$ cat src/rtl/pixel_stream_receiver.sv
// Pixel stream receiver: reassembles raster-order pixels into a double-buffered frame
// store with a registered read port. Optional frame checksum output under PIXEL_CHECKSUM_EN.
module pixel_stream_receiver #(
    parameter int FB_W  = 8,
    parameter int FB_H  = 8,
    parameter int PIX_W = 4,
    parameter int NPIX  = FB_W * FB_H,
    parameter int AW    = $clog2(NPIX)
) (
    input  logic             clk,
    input  logic             rst,
    input  logic             pix_valid,
    input  logic [PIX_W-1:0] pix_in,
    input  logic             sync_in,
    input  logic [AW-1:0]    rd_addr,
    output logic [PIX_W-1:0] rd_data,
    output logic             frame_valid,
    output logic             frame_done,
    output logic             sync_err,
    output logic [7:0]       frame_cnt,
`ifdef PIXEL_CHECKSUM_EN
    output logic [7:0]       frame_sum,
`endif
    output logic             busy
);

    localparam logic [AW-1:0] LAST_IDX = AW'(NPIX - 1);

    typedef enum logic {
        S_IDLE    = 1'b0,
        S_CAPTURE = 1'b1
    } state_t;

    state_t r_state;
    state_t w_state_next;

    logic [AW-1:0]    r_pix_idx;
    logic             r_wr_bank;
    logic             r_rd_bank;
    logic             r_frame_valid;
    logic             r_frame_done;
    logic             r_sync_err;
    logic [7:0]       r_frame_cnt;
    logic [PIX_W-1:0] r_rd_data;

    // Two banks back to back; the bank bit is the MSB of the store address.
    logic [PIX_W-1:0] r_mem [0:2*NPIX-1];

    logic          w_wr_en;
    logic [AW-1:0] w_wr_idx;
    logic          w_last;
    logic          w_abort;

    // State register
    always_ff @(posedge clk) begin
        if (rst) begin
            r_state <= S_IDLE;
        end else begin
            r_state <= w_state_next;
        end
    end

    // Next-state logic
    always_comb begin
        w_state_next = r_state;
        case (r_state)
            S_IDLE: begin
                if (pix_valid && sync_in) begin
                    w_state_next = S_CAPTURE;
                end
            end
            S_CAPTURE: begin
                if (w_last) begin
                    w_state_next = S_IDLE;
                end
            end
            default: w_state_next = S_IDLE;
        endcase
    end

    // Output logic
    always_comb begin
        busy = (r_state == S_CAPTURE);
    end

    // A sync pixel always restarts at index 0, whether from IDLE or mid-capture.
    always_comb begin
        w_wr_en  = 1'b0;
        w_wr_idx = r_pix_idx;
        w_last   = 1'b0;
        w_abort  = 1'b0;
        if (pix_valid && !rst) begin
            if (sync_in) begin
                w_wr_en  = 1'b1;
                w_wr_idx = '0;
                w_abort  = (r_state == S_CAPTURE);
            end else if (r_state == S_CAPTURE) begin
                w_wr_en = 1'b1;
                w_last  = (r_pix_idx == LAST_IDX);
            end
        end
    end

    always_ff @(posedge clk) begin
        if (rst) begin
            r_pix_idx     <= '0;
            r_wr_bank     <= 1'b0;
            r_rd_bank     <= 1'b1;
            r_frame_valid <= 1'b0;
            r_frame_done  <= 1'b0;
            r_sync_err    <= 1'b0;
            r_frame_cnt   <= 8'd0;
        end else begin
            r_frame_done <= w_last;
            r_sync_err   <= w_abort;
            if (w_wr_en) begin
                if (sync_in) begin
                    r_pix_idx <= AW'(1);
                end else if (w_last) begin
                    r_pix_idx <= '0;
                end else begin
                    r_pix_idx <= r_pix_idx + 1'b1;
                end
            end
            if (w_last) begin
                r_wr_bank     <= ~r_wr_bank;
                r_rd_bank     <= ~r_rd_bank;
                r_frame_valid <= 1'b1;
                r_frame_cnt   <= r_frame_cnt + 8'd1;
            end
        end
    end

    always_ff @(posedge clk) begin
        if (w_wr_en) begin
            r_mem[{r_wr_bank, w_wr_idx}] <= pix_in;
        end
    end

    // Registered read with synchronous clear; gated to zero until a frame exists.
    always_ff @(posedge clk) begin
        if (rst || !r_frame_valid) begin
            r_rd_data <= '0;
        end else begin
            r_rd_data <= r_mem[{r_rd_bank, rd_addr}];
        end
    end

`ifdef PIXEL_CHECKSUM_EN
    logic [7:0] r_acc;
    logic [7:0] r_frame_sum;

    always_ff @(posedge clk) begin
        if (rst) begin
            r_acc       <= 8'd0;
            r_frame_sum <= 8'd0;
        end else if (w_wr_en) begin
            if (sync_in) begin
                r_acc <= 8'(pix_in);
            end else begin
                r_acc <= r_acc + 8'(pix_in);
            end
            if (w_last) begin
                r_frame_sum <= r_acc + 8'(pix_in);
            end
        end
    end

    assign frame_sum = r_frame_sum;
`endif

    assign rd_data     = r_rd_data;
    assign frame_valid = r_frame_valid;
    assign frame_done  = r_frame_done;
    assign sync_err    = r_sync_err;
    assign frame_cnt   = r_frame_cnt;

endmodule

$ cat config.mk
export PLATFORM = ihp-sg13g2
export DESIGN_NAME = pixel_stream_receiver
export DESIGN_NICKNAME = d
export VERILOG_FILES = /design/src/rtl/pixel_stream_receiver.sv
export SDC_FILE = /design/constraint.sdc
export NUM_CORES = 1
export LEC_CHECK = 0
export BUFFER_PORTS_ARGS = -buffer_cell sg13g2_buf_2
export CORE_UTILIZATION = 60
export CTS_BUF_LIST = sg13g2_buf_8
export CTS_CLUSTER_DIAMETER = 120
export DETAILED_ROUTE_END_ITERATION = 10
export PLACE_DENSITY = 0.8
export SLEW_MARGIN = 20
export SYNTH_ARGS = -nofsm -noshare
export SYNTH_HDL_FRONTEND = slang
export SYNTH_SLANG_ARGS = --single-unit
$ cat constraint.sdc
create_clock -name clk -period 3.1 [get_ports clk]
set_clock_uncertainty 0.1 [all_clocks]
set_input_delay 0.62 -clock clk [delete_from_list [all_inputs] [get_ports clk]]
set_output_delay 0.62 -clock clk [all_outputs]
set_load 0.02 [all_outputs]
==> summary.txt, run 1 <==
Drt
  • Post-route ant nets: 0
  • Drt pass-1 iters: 5
  • DR vias: 15501
  • WL per Instance: about 36 um
  • WL final: around 87000 um
  • Initial DRC count: 861
  • DRC: 0
  • Routed vias/inst: 6.30

Job
  • Max Cap Violations: 0

Placed design
  • Final RePlAce weighted congestion: ~0.47
  • PortBufs: 29
  • Post-DP HPWL: between 60000 and 70000 um
  • Cell Area, Placed: 50300 um^2

Global routing
  • Largest net degree at the start of global routing: 17
  • Initial antenna violation count: 0
  • Number of global-route vias before repair: 16673
  • Total grt overflow: 0
  • Overall Global Routing Usage: around 12%
  • Global-route wire length before repair: 130000 um

Timing
  • Tcrit/Tclk final: 72.3%
  • Fin Hold WS: roughly 0.22 ns
  • Slew HR: 73.8%
  • RSZ-0062 raised after global routing: false
  • Fin. max-slew vios: 0
  • TNS Setup: 0 ns
  • Number of setup violations in the final report: 0
  • Slew @ Worst Pin: 0.658 ns
  • Max Fclk: 446 MHz
  • Crit path time final: 2.24 ns
  • Hold Vio Cnt, Final: 0
  • Max-fanout violation count: 1

Clocking
  • Root Buffer: buf_8
  • Clock Path Buffers: 3
  • CTS H-tree depth: 4
  • Post-CTS setup buffers: 0
  • CTS Buf Count: 84
  • Clock tree from TritonCTS: built
  • Hold_buf cts: 0
  • Worst skew pair latency: 0.36 ns
  • Worst-path clk slew: 0.03 ns
  • Post-cts resize count: 0
  • Clock sink count: 536

Floorplan
  • Die ar.: slightly below 100000 um^2
  • Row cnt: 73
  • Die Ht: 313 um
  • Core Area: 76600 um^2
  • N_taps: 0
  • Die X: 313 um
  • Initial Util: about three fifths
  • I/O pin cnt: 30

Yosys
  • Synth warnings: 1
  • Yosys top cell area share: a little under three fifths
  • Cells after synthesis: 1798
  • Netlist cell types: 33
  • Register bit total from synthesis: between 500 and 600
  • Largest cells by area after synthesis: dfrbpq_1 57%, mux2_1 21%, mux4_1 10%
  • Mux cell area share after synthesis: 31.7%
  • Syn Std Cell Area: 46400 um^2
  • Sequential fraction of the synthesis area: between 50% and 60%
  • Area leader, netlist: dfrbpq_1
  • Area fraction in compound gates after synthesis: 1.91%
  • XOR/XNOR share of the synthesized area: 0.470%
  • Simple-gate share of the synthesized area: 5.73%
  • Largest family of logic cells by synthesized area: multiplexers
  • Syn_area_per_cell: ~26 um^2

Layout
  • Final standard cell utilization of the core: 68.7%
  • Area growth, synth to finish: 13.4%
  • Design area: between 50000 and 60000 um^2
  • Share of cells above drive strength 1: 8.30%
  • # diodes: 0
  • Nets: ~2500

Min path
  • Hold depth: 1
  • Min-Delay Startpoint: r_mem[47][1]
  • Worst Hold Class: flip-flop to flip-flop

Worst setup path
  • Critical path, cell by cell: buf_2 -> buf_1 -> nor2b_1 -> nand2_1 -> nand2_1 -> nor2b_1 -> nor2b_1 -> mux2_1
  • CP startpoint: rst
  • CP Capture Type: flip-flop
  • Crit start category: input pin
  • Slowest stage delay, CP: 0.52 ns
  • Worst Path Arrival: 2.37 ns
  • R2R cell count: 6
  • Delay-heaviest family, CP: simple AND/OR/NAND/NOR gates
  • Flop-to-flop setup slack: 1.08 ns
  • Worst Path Required: 3.23 ns
  • CP Class: input pin to flip-flop
  • CP max stage cell: nor2b_1
  • Crit path top cell by count: nor2b_1
  • CP bufs+invs: 2
  • Worst r2r src: busy
  • Worst Path Max Fanout: 8
  • Stages on worst setup path: 8

Power and ir drop
  • PwrDens: 266 nW/um^2
  • Comb pwr share: 3.9%
  • Reg power frac: 67.2%
  • Peak VDD IR: 3.95 mV
  • Leak pwr: 1820 nW
  • Pint: 0.0119 W
  • Power Total: 0.0140 W
  • Switching share of power: 14.8%
  • Net switching power: 0.00206 W
  • Clock power share: 29.0%

Status
  • Status: finished with violations
  • Failing checks: fanout limit
worst paths after layout:
path,endpoint
setup / recovery,r_mem[0][0]
hold / removal,r_mem[47][1]
hold reg to reg,r_mem[47][1]
setup reg to reg,r_mem[60][1]
registers in the layout, summed over array words and instances, names as in the netlist:
register     cells
r_rd_bank        1
r_mem          512
r_wr_bank        1
busy             1
sync_err         1
r_pix_idx        6
frame_valid      1
frame_done       1
rd_data          4
frame_cnt        8
worst register-to-register path, stage delays in order, from the launching register on:
cell and delay [ns]:
dfrbpq_1 0.24, nand2b_1 0.11, nor4_1 0.22, nand2_1 0.51, buf_1 0.30, nor2_2 0.21, mux2_1 0.22
kinds of logic after synthesis:
group,count (synthesis)
multiplexers,671
other,1
buffers and inverters,196
XOR/XNOR,15
flip-flops,536
AO/OA/AOI/OAI,83
AND/OR/NAND/NOR,296
per-stage QoR:
step,setup slack (ns),cells
floorplan,1.12,2333
global placement,0.562,2362
detailed placement,0.515,2362
CTS,0.903,2459
global route,0.781,2459
finish,0.859,2459
synth_stat cells:
cell        n
a21o_1      8
a21oi_1    28
a221oi_1   14
a22oi_1    16
and2_1     16
and3_1      3
and4_1      4
buf_1     105
buf_2      57
buf_4      18
buf_8       1
dfrbpq_1  536
inv_1      15
mux2_1    545
mux4_1    126
nand2_1    38
nand2b_1   25
nand2b_2    1
nand3_1    19
nand4_1     5
nor2_1     88
nor2_2     54
nor2b_1    14
nor3_1     12
nor3_2      3
nor4_1      6
nor4_2      1
o21ai_1    17
or2_1       5
or4_1       2
tiehi       1
xnor2_1     8
xor2_1      7
final cells by class:
class | count | area, um^2
Clock buffer | 97 | 2290
Fill cell | 3178 | 24000
Inverter | 15 | 81.6
Multi-Input combinational cell | 1065 | 18500
Sequential cell | 536 | 26300
Tie cell | 536 | 3890
Timing Repair Buffer | 210 | 1630
power groups by stage:
stage / combinational [W] / sequential (W) / clock [W]
after floorplan: 0.000410 / 0.00948 / 0
after global placement: 0.000519 / 0.00948 / 0
after detailed placement: 0.000523 / 0.00948 / 0
after CTS: 0.000525 / 0.00939 / 0.00405
after global routing: 0.000581 / 0.00938 / 0.00431
final: 0.000542 / 0.00939 / 0.00405
per-layer routing:
| layer | global-route usage, % | wire length [um] |
|---|---|---|
| Metal3 | 18.2 | 37900 |
| Metal5 | 0 | 6 |
| Metal4 | 0.290 | 2660 |
| Metal2 | 28.9 | 46800 |
placed cells by master (no fill, tap or decap), drive strengths merged, types with 19 or more instances in the layout:
| master | synthesis | layout |
|---|---|---|
| nand2b | 26 | 26 |
| tiehi | 1 | 536 |
| nand3 | 19 | 19 |
| dfrbpq | 536 | 536 |
| nor2 | 142 | 142 |
| buf | 181 | 307 |
| mux4 | 126 | 126 |
| a21oi | 28 | 28 |
| nand2 | 38 | 38 |
| mux2 | 545 | 545 |
(Power assumes the default switching activity.)
==> run 2: changes to the inputs <==
==> constraint.sdc (replaced) <==
create_clock -name clk -period 2.1 [get_ports clk]
set_clock_uncertainty 0.1 [all_clocks]
set_input_delay 0.42 -clock clk [delete_from_list [all_inputs] [get_ports clk]]
set_output_delay 0.42 -clock clk [all_outputs]
set_load 0.02 [all_outputs]
==> summary.txt, run 2 (synthesized netlist as in run 1, its figures left out) <==
Layout
  • Design area: 53500 um^2 (+1.7%)
  • Most frequent cells in the layout: 545 x mux2_1, 536 x dfrbpq_1, 536 x tiehi, 180 x buf_1, 126 x mux4_1
  • Max reg flops: 512 (unchanged)
  • Area growth, synth to finish: 15.4%
  • # diodes: 0 (unchanged)
  • Nets: 2526 (+2.6%)
  • Share of cells above drive strength 1: 9.91% (+1.6 points)
  • Commonest non-fill, non-tap cell in the layout: mux2_1
  • Biggest register: r_mem
  • Fillcell total: 3114 (-2.0%)

Power and ir drop
  • Power Total: 0.0207 W (+48%)
  • Peak VDD IR: 13.6 mV (+240%)
  • Leak pwr: 1780 nW (-1.9%)
  • PwrDens: 387 nW/um^2 (+45%)

Placed design
  • Final RePlAce weighted congestion: 0.452 (-4.4%)
  • Cell Area, Placed: 51200 um^2 (+1.8%)
  • PortBufs: 29 (unchanged)
  • Setup WS pre-CTS: -0.0273 ns (-0.543 ns)
  • Post-DP HPWL: 66200 um (-0.12%)

Job
  • Max Cap Violations: 0 (unchanged)

Drt
  • Post-route ant nets: 0 (unchanged)
  • Detail Route Metal4 WL: 2640 um (-0.64%)
  • WL Metal3: 37200 um (-2.0%)
  • DR vias: 15739 (+1.5%)
  • Metal2 Wirelength: 46500 um (-0.60%)
  • Initial DRC count: 901 (+4.6%)
  • WL final: 86300 um (-1.2%)
  • Routed vias/inst: 6.24 (-1.0%)
  • Drt pass-1 iters: 4 (-1)
  • DRC: 0 (unchanged)
  • WL per Instance: 34.2 um (-3.7%)

Clocking
  • Hold_buf cts: 0 (unchanged)
  • CTS Buf Count: 84 (unchanged)
  • Root Buffer: buf_8
  • Worst-path clk slew: 0.03 ns (about the same)
  • Clock sink count: 536 (unchanged)
  • Clock tree from TritonCTS: built
  • Worst skew pair latency: 0.35 ns (about the same)
  • Post-cts resize count: 0 (unchanged)
  • Clock Path Buffers: 3 (unchanged)
  • CTS H-tree depth: 4 (unchanged)
  • Post-CTS setup buffers: 0 (unchanged)

Timing
  • Slew @ Worst Pin: 0.402 ns (-0.256 ns)
  • Max Fclk: 524 MHz
  • Number of setup violations in the final report: 0 (unchanged)
  • Fin Hold WS: 0.131 ns (-0.0857 ns)
  • Fin. max-slew vios: 0 (unchanged)
  • Hold Vio Cnt, Final: 0 (unchanged)
  • TNS Setup: 0 ns (unchanged)
  • Crit path time final: 1.91 ns
  • Setup ws final: 0.191 ns (-0.669 ns)
  • Tcrit/Tclk final: approximately 90%
  • Max-fanout violation count: 1 (unchanged)
  • RSZ-0062 raised after global routing: false
  • Slew HR: 84.0% (+10 points)

Status
  • Failing checks: fanout limit
  • Status: finished with violations

Worst setup path
  • Worst Path Arrival: 2.04 ns (-0.33 ns)
  • Worst Path Max Fanout: 6 (-2)
  • RR Endpoint: r_mem[4][0]
  • CP Class: flip-flop to flip-flop
  • CP endpoint: r_mem[4][0]
  • Worst Path Required: 2.23 ns (-1.00 ns)
  • Flop-to-flop setup slack: 0.19 ns (-0.89 ns)
  • Worst r2r src: busy
  • CP Capture Type: flip-flop
  • Crit start category: flip-flop
  • R2R cell count: 6 (unchanged)
  • CP startpoint: busy

Global routing
  • Total grt overflow: 0 (unchanged)
  • Initial antenna violation count: 0 (unchanged)
  • Number of global-route vias before repair: 16895 (+1.3%)
  • Global-route wire length before repair: 129000 um (-0.81%)
  • Largest net degree at the start of global routing: 17 (unchanged)
  • Overall Global Routing Usage: 11.4% (-0.16 points)

Floorplan
  • Die ar.: 98000 um^2 (unchanged)
  • N_taps: 0 (unchanged)
  • Die Ht: 313 um (unchanged)
  • Row cnt: 73 (unchanged)
  • Initial Util: 60.6% (unchanged)
  • I/O pin cnt: 30 (unchanged)
  • Die X: 313 um (unchanged)
  • Core Area: 76600 um^2 (unchanged)

Min path
  • Worst Hold Class: input pin to flip-flop
  • Min-Delay Startpoint: rst
-- run 2: changes by cell type in the layout (fill, tap and decap cells not counted), sizes merged --
cell,change
buf,+64
-- run 2: area by class of cell --
type / instances / area, um^2 / area share, %
multi-input cells: 1065 / 18500 / 34.5
inverters: 15 / 81.6 / 0.153
tie cells: 536 / 3890 / 7.27
repair buffers: 274 / 2510 / 4.70
flip-flops and latches: 536 / 26300 / 49.1
clock buffers: 97 / 2290 / 4.28
-- run 2: power breakdown --
| group | internal [W] | total [W] | switching (W) |
|---|---|---|---|
| Sequential | 0.0138 | 0.0139 | 0.0000122 |
| Clock | 0.00339 | 0.00597 | 0.00258 |
| Combinational | 0.000388 | 0.000844 | 0.000456 |
-- run 2: worst min path at each step --
stage / to / slack [ns] / depth (start not counted)
floorplan: r_pix_idx[0] / 0.18 / 2
global placement: r_pix_idx[0] / 0.20 / 2
detailed placement: r_pix_idx[0] / 0.20 / 2
CTS: r_pix_idx[0] / 0.09 / 2
global route: r_pix_idx[0] / 0.08 / 2
finish: r_pix_idx[0] / 0.13 / 2
-- run 2: worst max-delay path, stage by stage, from the launching register on --
cell and delay [ns]:
dfrbpq_1 0.23, nand2b_1 0.10, nor4_1 0.28, nand2_1 0.42, buf_2 0.26, nand2b_1 0.23
mux2_1 0.18
-- run 2: per-layer routing --
layer,up-vias,track usage [%],part of all wire [%]
Metal1,7984,-,-
Metal3,351,17.9,43
Metal2,7402,28.7,54
Metal5,-,0,0.046
Metal4,2,0.165,3.1
-- run 2: through the flow --
step           std cells  util (%)
2_1_floorplan       2333         -
3_3_place_gp        2425      66.9
3_5_place_dp        2426      66.9
4_1_cts             2523      69.9
5_1_grt             2523      69.9
6_report            2523      69.9
